===== config.mk =====
export PLATFORM = ihp-sg13g2
export DESIGN_NAME = reg_read_stage
export DESIGN_NICKNAME = d
export VERILOG_FILES = /design/src/rtl/reg_read_pkg.sv /design/src/rtl/reg_read_stage_operand_bypass_mux.sv /design/src/rtl/reg_read_stage.sv
export SDC_FILE = /design/constraint.sdc
export NUM_CORES = 2
export LEC_CHECK = 0
export ABC_AREA = 1
export BUFFER_PORTS_ARGS = -buffer_cell sg13g2_buf_2
export CAP_MARGIN = 25
export CORE_AREA = 25 25 572 575
export CTS_CLUSTER_DIAMETER = 60
export DETAILED_ROUTE_END_ITERATION = 6
export DIE_AREA = 0 0 597 600
export PLACE_DENSITY = 0.56
export REMOVE_ABC_BUFFERS = 1
export SYNTH_ARGS = -nofsm -noshare
export SYNTH_HDL_FRONTEND = slang
export SYNTH_SLANG_ARGS = --single-unit

===== constraint.sdc =====
create_clock -name clk -period 2.05 [get_ports clk]
set_clock_uncertainty 0.2 [all_clocks]
set_input_delay 0.205 -clock clk [delete_from_list [all_inputs] [get_ports clk]]
set_output_delay 0.205 -clock clk [all_outputs]
set_load 0.03 [all_outputs]

===== src/rtl/reg_read_pkg.sv =====
// Shared constants, field layout and helpers for the register read stage.
// Packets are indexed by the LSB constants below; the branch mask sits in the top bits.
package reg_read_pkg;
    localparam int ISSUE_WIDTH  = 4;
    localparam int PACKET_W     = 128;
    localparam int PHYS_LOG     = 7;
    localparam int DATA_W       = 32;
    localparam int CHECKPOINTS  = 8;
    localparam int CKPT_LOG     = $clog2(CHECKPOINTS);
    localparam int BYPASS_PORTS = 4;

    localparam int MASK_LSB     = PACKET_W - CHECKPOINTS;
    localparam int MASK_W       = CHECKPOINTS;
    localparam int SRC1_LSB     = 40;
    localparam int SRC2_LSB     = 47;
    localparam int DEST_LSB     = 33;
    localparam int OPCODE_LSB   = 0;
    localparam int OPCODE_W     = 8;

    typedef logic [CHECKPOINTS-1:0] mask_t;
    typedef logic [PHYS_LOG-1:0]    tag_t;
    typedef logic [DATA_W-1:0]      data_t;

    function automatic mask_t mask_clear(input mask_t mask, input logic [CKPT_LOG-1:0] id);
        mask_t m;
        m     = mask;
        m[id] = 1'b0;
        return m;
    endfunction
endpackage


===== src/rtl/reg_read_stage_operand_bypass_mux.sv =====
// Per-source operand select: the lowest-numbered writeback port whose tag matches
// wins over the register file read data.
module operand_bypass_mux
    import reg_read_pkg::*;
(
    input  logic [PHYS_LOG-1:0]              tag,
    input  logic [DATA_W-1:0]                prf_data,
    input  logic [BYPASS_PORTS-1:0]          byp_valid,
    input  logic [BYPASS_PORTS*PHYS_LOG-1:0] byp_tag,
    input  logic [BYPASS_PORTS*DATA_W-1:0]   byp_data,
    output logic [DATA_W-1:0]                operand
);
    logic hit;

    always_comb begin
        operand = prf_data;
        hit     = 1'b0;
        for (int p = 0; p < BYPASS_PORTS; p++) begin
            if (!hit && byp_valid[p] && (byp_tag[p*PHYS_LOG +: PHYS_LOG] == tag)) begin
                operand = byp_data[p*DATA_W +: DATA_W];
                hit     = 1'b1;
            end
        end
    end
endmodule


===== src/rtl/reg_read_stage.sv =====
// Register read stage: PRF address generation, bypass override, squash and
// branch-mask maintenance, and the one-cycle flop bank toward execute.
module reg_read_stage
    import reg_read_pkg::*;
(
    input  logic                                clk,
    input  logic                                reset,
    input  logic [ISSUE_WIDTH-1:0]              grantedValid_i,
    input  logic [ISSUE_WIDTH*PACKET_W-1:0]     grantedPacket_i,
    output logic [2*ISSUE_WIDTH*PHYS_LOG-1:0]   prfAddr_o,
    input  logic [2*ISSUE_WIDTH*DATA_W-1:0]     prfData_i,
    input  logic [BYPASS_PORTS-1:0]             bypValid_i,
    input  logic [BYPASS_PORTS*PHYS_LOG-1:0]    bypTag_i,
    input  logic [BYPASS_PORTS*DATA_W-1:0]      bypData_i,
    input  logic                                ctrlVerified_i,
    input  logic                                ctrlMispredict_i,
    input  logic [CKPT_LOG-1:0]                 ctrlCkpt_i,
    input  logic                                flush_i,
    output logic [ISSUE_WIDTH-1:0]              rrValid_o,
    output logic [ISSUE_WIDTH*PACKET_W-1:0]     rrPacket_o,
    output logic [ISSUE_WIDTH*DATA_W-1:0]       rrOpA_o,
    output logic [ISSUE_WIDTH*DATA_W-1:0]       rrOpB_o
);
    logic mispredict;
    logic verify_ok;

    assign mispredict = ctrlVerified_i & ctrlMispredict_i;
    assign verify_ok  = ctrlVerified_i & ~ctrlMispredict_i;

    genvar gi;
    generate
        for (gi = 0; gi < ISSUE_WIDTH; gi++) begin : g_lane
            logic [PACKET_W-1:0] pkt_in;
            logic [PHYS_LOG-1:0] src1_tag;
            logic [PHYS_LOG-1:0] src2_tag;
            logic [MASK_W-1:0]   mask_in;
            logic [MASK_W-1:0]   mask_held;
            logic [DATA_W-1:0]   op_a_sel;
            logic [DATA_W-1:0]   op_b_sel;
            logic                kill;

            logic                valid_reg;
            logic [PACKET_W-1:0] pkt_reg;
            logic [PACKET_W-1:0] pkt_next;
            logic [DATA_W-1:0]   op_a_reg;
            logic [DATA_W-1:0]   op_b_reg;

            assign pkt_in    = grantedPacket_i[gi*PACKET_W +: PACKET_W];
            assign src1_tag  = pkt_in[SRC1_LSB +: PHYS_LOG];
            assign src2_tag  = pkt_in[SRC2_LSB +: PHYS_LOG];
            assign mask_in   = pkt_in[MASK_LSB +: MASK_W];
            assign mask_held = pkt_reg[MASK_LSB +: MASK_W];

            // Addresses go out regardless of lane valid so the PRF read never waits on issue.
            assign prfAddr_o[gi*2*PHYS_LOG +: 2*PHYS_LOG] = {src2_tag, src1_tag};

            operand_bypass_mux u_byp_a (
                .tag       (src1_tag),
                .prf_data  (prfData_i[(2*gi)*DATA_W +: DATA_W]),
                .byp_valid (bypValid_i),
                .byp_tag   (bypTag_i),
                .byp_data  (bypData_i),
                .operand   (op_a_sel)
            );

            operand_bypass_mux u_byp_b (
                .tag       (src2_tag),
                .prf_data  (prfData_i[(2*gi+1)*DATA_W +: DATA_W]),
                .byp_valid (bypValid_i),
                .byp_tag   (bypTag_i),
                .byp_data  (bypData_i),
                .operand   (op_b_sel)
            );

            assign kill = flush_i | (mispredict & mask_in[ctrlCkpt_i]);

            // A correct resolution frees its checkpoint in whatever packet the lane ends up holding.
            always_comb begin
                pkt_next = pkt_reg;
                if (grantedValid_i[gi]) begin
                    pkt_next = pkt_in;
                    if (verify_ok) pkt_next[MASK_LSB +: MASK_W] = mask_clear(mask_in, ctrlCkpt_i);
                end else if (verify_ok) begin
                    pkt_next[MASK_LSB +: MASK_W] = mask_clear(mask_held, ctrlCkpt_i);
                end
            end

            // Valid never outlives the grant, so held lanes drop out on flush/mispredict for free.
            always_ff @(posedge clk or negedge reset) begin
                if (!reset) begin
                    valid_reg <= 1'b0;
                    pkt_reg   <= '0;
                    op_a_reg  <= '0;
                    op_b_reg  <= '0;
                end else begin
                    valid_reg <= grantedValid_i[gi] & ~kill;
                    pkt_reg   <= pkt_next;
                    if (grantedValid_i[gi]) begin
                        op_a_reg <= op_a_sel;
                        op_b_reg <= op_b_sel;
                    end
                end
            end

            assign rrValid_o[gi]                      = valid_reg;
            assign rrPacket_o[gi*PACKET_W +: PACKET_W] = pkt_reg;
            assign rrOpA_o[gi*DATA_W +: DATA_W]        = op_a_reg;
            assign rrOpB_o[gi*DATA_W +: DATA_W]        = op_b_reg;
        end
    endgenerate
endmodule


* Yosys cells after proc, flatten, opt, wreduce, memory -nomap -nowiden
Cells that the tools add are included.
** Storage, ports and cells
- Output and inout bits :: 828
- Bits in registers :: 772
- Input port bits :: 940
** Operators by class
- Mux-type cells :: 78
- Order comparisons :: 2
- Equal/unequal tests :: 32
- Reductions and logical operators :: 85
- Bitwise gates (word level) :: 28
** Operator list (number)
- two-way mux 32 bit :: 32
- equality test 7 bit :: 32
- two-way mux 8 bit :: 12
- bitwise AND 8 bit :: 8
- logical AND 1 bit :: 57
- two-way mux 1 bit :: 29
- zero test 1 bit :: 24
- binary-select mux 1 bit (select 3 bit) :: 4
- bitwise AND 1 bit :: 10
- NOT 8 bit :: 1
- nonzero test 2 bit :: 4
- NOT 1 bit :: 5
- < comparator 3 x 4 -> 1 bit, second input constant :: 1
- OR 1 bit :: 4
- demux 1 bit (select 3 bit) :: 1
- greater-or-equal comparator 3 x 1 -> 1 bit, second input constant :: 1

* Depth between registers and ports, before layout
- Word-level depth :: 15
- Mapped depth :: 19
- Gate-level depth less buffers :: 15

* Hierarchy
Synthesis repeated with hierarchy kept, for this count alone.
** Second synthesis, totals
- Cells, all modules :: 6082
- Area total of the unflattened synthesis :: 98064.4 µm²
** By module, submodules not included
- reg_read_stage :: times used 1, area each 54994.5 µm², cells an instance 1854, seq. area each 37819.4 µm²
- operand_bypass_mux at g_lane[0].u_byp_b ... :: times used 7, area each 5365.1 µm², cells an instance 530, seq. area each 0.0 µm²
- operand_bypass_mux at g_lane[0].u_byp_a :: times used 1, area each 5514.0 µm², cells an instance 518, seq. area each 0.0 µm²

* Worst setup path after synthesis
No wires, ideal clock.
- Path type :: input to register
- Start point :: in bypTag_i[3]
- End point :: reg g_lane[0].op_b_reg[30]
- Setup slack :: 0.484 ns
- Data required time :: 1.733 ns
- Stages on the path :: 16
- Data arrival time :: 1.249 ns
- Cell sequence :: buf_8 buf_16 xor2_1 nor3_2 nand2_1 buf_8 nand2_2 buf_8 nor2_2 buf_16 buf_16 nor2_2 nand2_2 nand2_2 nand2_2 nand2_2
** Between the ends
- Cells in the longest elaborated chain, start to end :: 15
- Elaborated cells on any way between the ends :: 18
- Those cells by class :: eq/ne (1); mux (7); reduce/logical (10)
** RTL lines
- start: declaration :: RTL line reg_read_stage.sv:13 : input logic [BYPASS_PORTS*PHYS_LOG-1:0] bypTag_i,
- equality test 7 bit (*) :: RTL line reg_read_stage_operand_bypass_mux.sv:19 : if (!hit && byp_valid[p] && (byp_tag[p*PHYS_LOG +: PHYS_LOG] == tag)) begin
- logical AND 1 bit (*) :: RTL line reg_read_stage_operand_bypass_mux.sv:19
- two-way mux 1 bit :: RTL line reg_read_stage_operand_bypass_mux.sv:19
- zero test 1 bit :: RTL line reg_read_stage_operand_bypass_mux.sv:19
- logical AND 1 bit (2 in series) :: RTL line reg_read_stage_operand_bypass_mux.sv:19
- two-way mux 1 bit :: RTL line reg_read_stage_operand_bypass_mux.sv:19
- zero test 1 bit :: RTL line reg_read_stage_operand_bypass_mux.sv:19
- logical AND 1 bit (2 in series) :: RTL line reg_read_stage_operand_bypass_mux.sv:19
- two-way mux 1 bit :: RTL line reg_read_stage_operand_bypass_mux.sv:19
- zero test 1 bit :: RTL line reg_read_stage_operand_bypass_mux.sv:19
- logical AND 1 bit (2 in series) :: RTL line reg_read_stage_operand_bypass_mux.sv:19
- two-way mux 32 bit (*) :: RTL line reg_read_stage_operand_bypass_mux.sv:19
- end signal: assignment :: RTL line reg_read_stage.sv:100 : op_b_reg <= op_b_sel;
- end: declaration :: RTL line reg_read_stage.sv:46 : logic [DATA_W-1:0] op_b_reg;
Mark *: on every way between the ends. The rest lies on a longest branch, timed or not.
A chain may end at the register's enable or synchronous reset.

* Worst setup path in the final report
- Start point :: in grantedPacket_i[303]
- End point :: reg g_lane[2].op_b_reg[3]
** Between the ends
- Cells in the longest elaborated chain, start to end :: 15
- Elaborated cells on any way between the ends :: 21
- Those cells by class :: eq/ne (4); mux (7); reduce/logical (10)
** RTL lines
- start: declaration :: RTL line reg_read_stage.sv:9 : input logic [ISSUE_WIDTH*PACKET_W-1:0] grantedPacket_i,
- equality test 7 bit :: RTL line reg_read_stage_operand_bypass_mux.sv:19
- logical AND 1 bit :: RTL line reg_read_stage_operand_bypass_mux.sv:19
- two-way mux 1 bit :: RTL line reg_read_stage_operand_bypass_mux.sv:19
- zero test 1 bit :: RTL line reg_read_stage_operand_bypass_mux.sv:19
- logical AND 1 bit (2 in series) :: RTL line reg_read_stage_operand_bypass_mux.sv:19
- two-way mux 1 bit :: RTL line reg_read_stage_operand_bypass_mux.sv:19
- zero test 1 bit :: RTL line reg_read_stage_operand_bypass_mux.sv:19
- logical AND 1 bit (2 in series) :: RTL line reg_read_stage_operand_bypass_mux.sv:19
- two-way mux 1 bit :: RTL line reg_read_stage_operand_bypass_mux.sv:19
- zero test 1 bit :: RTL line reg_read_stage_operand_bypass_mux.sv:19
- logical AND 1 bit (2 in series) :: RTL line reg_read_stage_operand_bypass_mux.sv:19
- two-way mux 32 bit (*) :: RTL line reg_read_stage_operand_bypass_mux.sv:19
- end signal: assignment :: RTL line reg_read_stage.sv:100
- end: declaration :: RTL line reg_read_stage.sv:46
Marks and branches as above.

==> out/metrics.cfg <==
[routing]
vias=61920
first_pass_iters=5
drt_iter0_markers=6154
wire_per_inst_um=48.08
wl_um=472900
viasPerCell=6.295
ant_nets=0
drcViolationCount=0

[timing]
setup_violations=25
slew_viol_final=0
drv_fanout=1
worst_slew_margin_rel=0.8361
hold_slack_ps=92.78
worst_slew_pin_slew_ps=411.0
finalSetupTns_ps=-1338
max_freq_mhz=462.0
hold_viol_final=0
setup_slack_ps=-114.7
finalCriticalPeriod_ps=2165
rsz0062_at_grt=true
period_share=1.056

[cells_and_area]
nFillCells=17120
final_core_util=0.4700
drive_gt1_frac=0.3131
syn2layout_area_growth_pct=53.70
nNetsFinal=10720
largest_reg_flops=512

[place]
place_hpwl_um=374400
gp_congestion=0.7884
io_buffers=1767

[floorplanning]
fp.coreArea_um2=299400
start_util=0.3058
rows=145
tapCellCount=0
die_w_um=597
ioPinCount=1768
die-area_um2=358200
die_h_um=600

[logic_synthesis]
synth_commonest_cells=1329 x nand2_1, 1037 x nor2_1, 772 x dfrbpq_1
yosysMostFrequentCell=nand2_1
ys_types=30
synthFlopType=dfrbpq_1
synthCells=6123
yosysTopAreaCell=dfrbpq_1
syn_avg_cell_area_um2=14.95
yosys.area.top_type_share=0.4131
yosysWarningCount=1
synth_area_leaders=dfrbpq_1 41%, nand2_1 11%, mux2_1 8.5%, nor2_1 8.2%, buf_8 4.3%
synth.cell_area_um2=91560
ys_ff_latch=772
ys_seq_area_frac=0.4131

[job]
max_cap_violations=0

[pwr]
powerDensity_nw_per_um2=370.7
leakage_nw=11360
worst_ir_drop_vdd_uv=14360

[setup_path]
cp.required_ps=2170
critPathMostFrequentCell=nand2_2
path_buf_inv=7
cp_slowest_stage_delay_ps=400
path_cells=buf_2 > nor2_1 > nor3_2 > nor2b_1 > nand2_2 > buf_16 > buf_4 > buf_4 > buf_2 > nor2_1 > nor2_1 > dlygate4sd3_1 > nand2_2 > dlygate4sd3_1 > nand2_2 > nand2_2 > nand2_1
cp_data_arrival_time_ps=2280
worst_path_max_delay_cell=dlygate4sd3_1
end_kind=flip-flop
critPathMaxFanout=8
path_class=input port to flip-flop
worstSetupStartpointType=input port
crit_family=buffers and inverters

[clocking]
insertion_delay_ps=410
htreeDepth=5
root_buffer=buf_16
cts.sinks=772
max-clock-path-buffers=4
clk_pin_slew_ps=20
cts_made_buffers=170
cts_tree=done

[status]
violations=max-fanout violations, negative setup slack
status=complete, but fails checks

[global_routing]
antenna_found_initial=28
grt_max_degree=17
grt_pass1_wl_um=617600
grt_pass1_vias=59440
grt_use_total=0.1624
overflow=0

[min_path]
hold_path.class=flip-flop to flip-flop

-- worst min-delay path, stage by stage, from the launching register on --
cell and delay (ps):
dfrbpq_1 170, nor2_1 50, a21oi_1 30
-- placed cells by master, fill, tap and decap left out --
cell,netlist,routed
a21oi_1,382,381
a21oi_2,53,54
a22oi_1,43,43
and2_1,8,8
antennanp,0,1
buf_1,278,517
buf_16,58,211
buf_2,43,1882
buf_4,56,122
buf_8,167,160
dfrbpq_1,772,772
dlygate4sd2_1,0,1
dlygate4sd3_1,0,1387
inv_1,220,223
inv_2,35,54
inv_4,25,36
inv_8,8,8
mux2_1,429,429
nand2_1,1329,1324
nand2_2,242,247
nand2b_1,15,15
nand2b_2,4,4
nand3_1,93,93
nand4_1,10,10
nor2_1,1037,1031
nor2_2,284,290
nor2b_1,19,19
nor3_1,229,225
nor3_2,7,11
nor4_1,1,1
o21ai_1,166,166
xnor2_1,61,61
xor2_1,49,49
-- final timing paths --
path                                        start                     end  slack [ps]  depth (start not counted)
setup / recovery             grantedPacket_i[303]   g_lane[2].op_b_reg[3]        -110                         17
hold / removal              g_lane[1].pkt_reg[50]   g_lane[1].pkt_reg[50]          90                          2
setup reg to reg           g_lane[1].pkt_reg[125]  g_lane[1].pkt_reg[125]         890                          3
hold reg to reg             g_lane[1].pkt_reg[50]   g_lane[1].pkt_reg[50]          90                          2
max in group asynchronous                   reset   g_lane[0].pkt_reg[28]         600                          6
min in group asynchronous                   reset   g_lane[3].pkt_reg[35]         360                          3
-- power by group --
part | internal, mW | switching (mW)
clock | 13.7 | 6.24
sequential | 21.8 | 0.793
combinational | 4.21 | 5.48
total | 39.6 | 12.5
-- metrics by stage --
| stage | setup slack, ps | total power, mW | cell area [µm²] | instances |
|---|---|---|---|---|
| 5_1_grt | -34.49 | 53.19 | 140700 | 9835 |
| 2_1_floorplan | -1006 | 25.59 | 81770 | 5521 |
| 3_3_place_gp | -221.0 | 30.08 | 108500 | 8187 |
| 4_1_cts | 4.989 | 51.57 | 140300 | 9816 |
| 3_5_place_dp | -251.1 | 30.11 | 108600 | 8191 |
| 6_report | -114.7 | 52.17 | 140700 | 9835 |
-- kinds of logic (layout without fill, tap and decap cells) --
group,Yosys count,in the layout,synth area share
other,0,1,0
buffers and inverters,890,4601,0.1273
XOR/XNOR,110,110,0.01744
multiplexers,429,429,0.08501
AO/OA/AOI/OAI,644,644,0.06780
flip-flops,772,772,0.4131
AND/OR/NAND/NOR,3278,3278,0.2893
-- final cells by class --
| class | count | area [µm²] | share of cell area |
|---|---|---|---|
| clock inverters | 33 | 263.1 | 0.001869 |
| inverters | 288 | 1880 | 0.01336 |
| multi-input cells | 4461 | 42160 | 0.2996 |
| clock buffers | 198 | 8698 | 0.06181 |
| diodes | 1 | 5.443 | 0.00003868 |
| repair buffers | 4082 | 49910 | 0.3546 |
| flip-flops and latches | 772 | 37820 | 0.2687 |
-- routing by layer --
metal / GRT usage / vias up / wire, µm
Metal2: 0.3597 / 30110 / 208700
Metal1: - / 27330 / -
Metal4: 0.03293 / 272 / 47670
Metal3: 0.2643 / 4200 / 212000
Metal5: 0.003371 / - / 4480
-- timing repair --
item / 4_1_cts / 5_1_grt
setup endpoints to repair: 0 / 61
gates resized for setup: 0 / 64
endpoints found under the hold margin: 821 / 2
setup buffers: 0 / 27
hold buffers: 1394 / 2
Power figures use the tool's default switching activity.
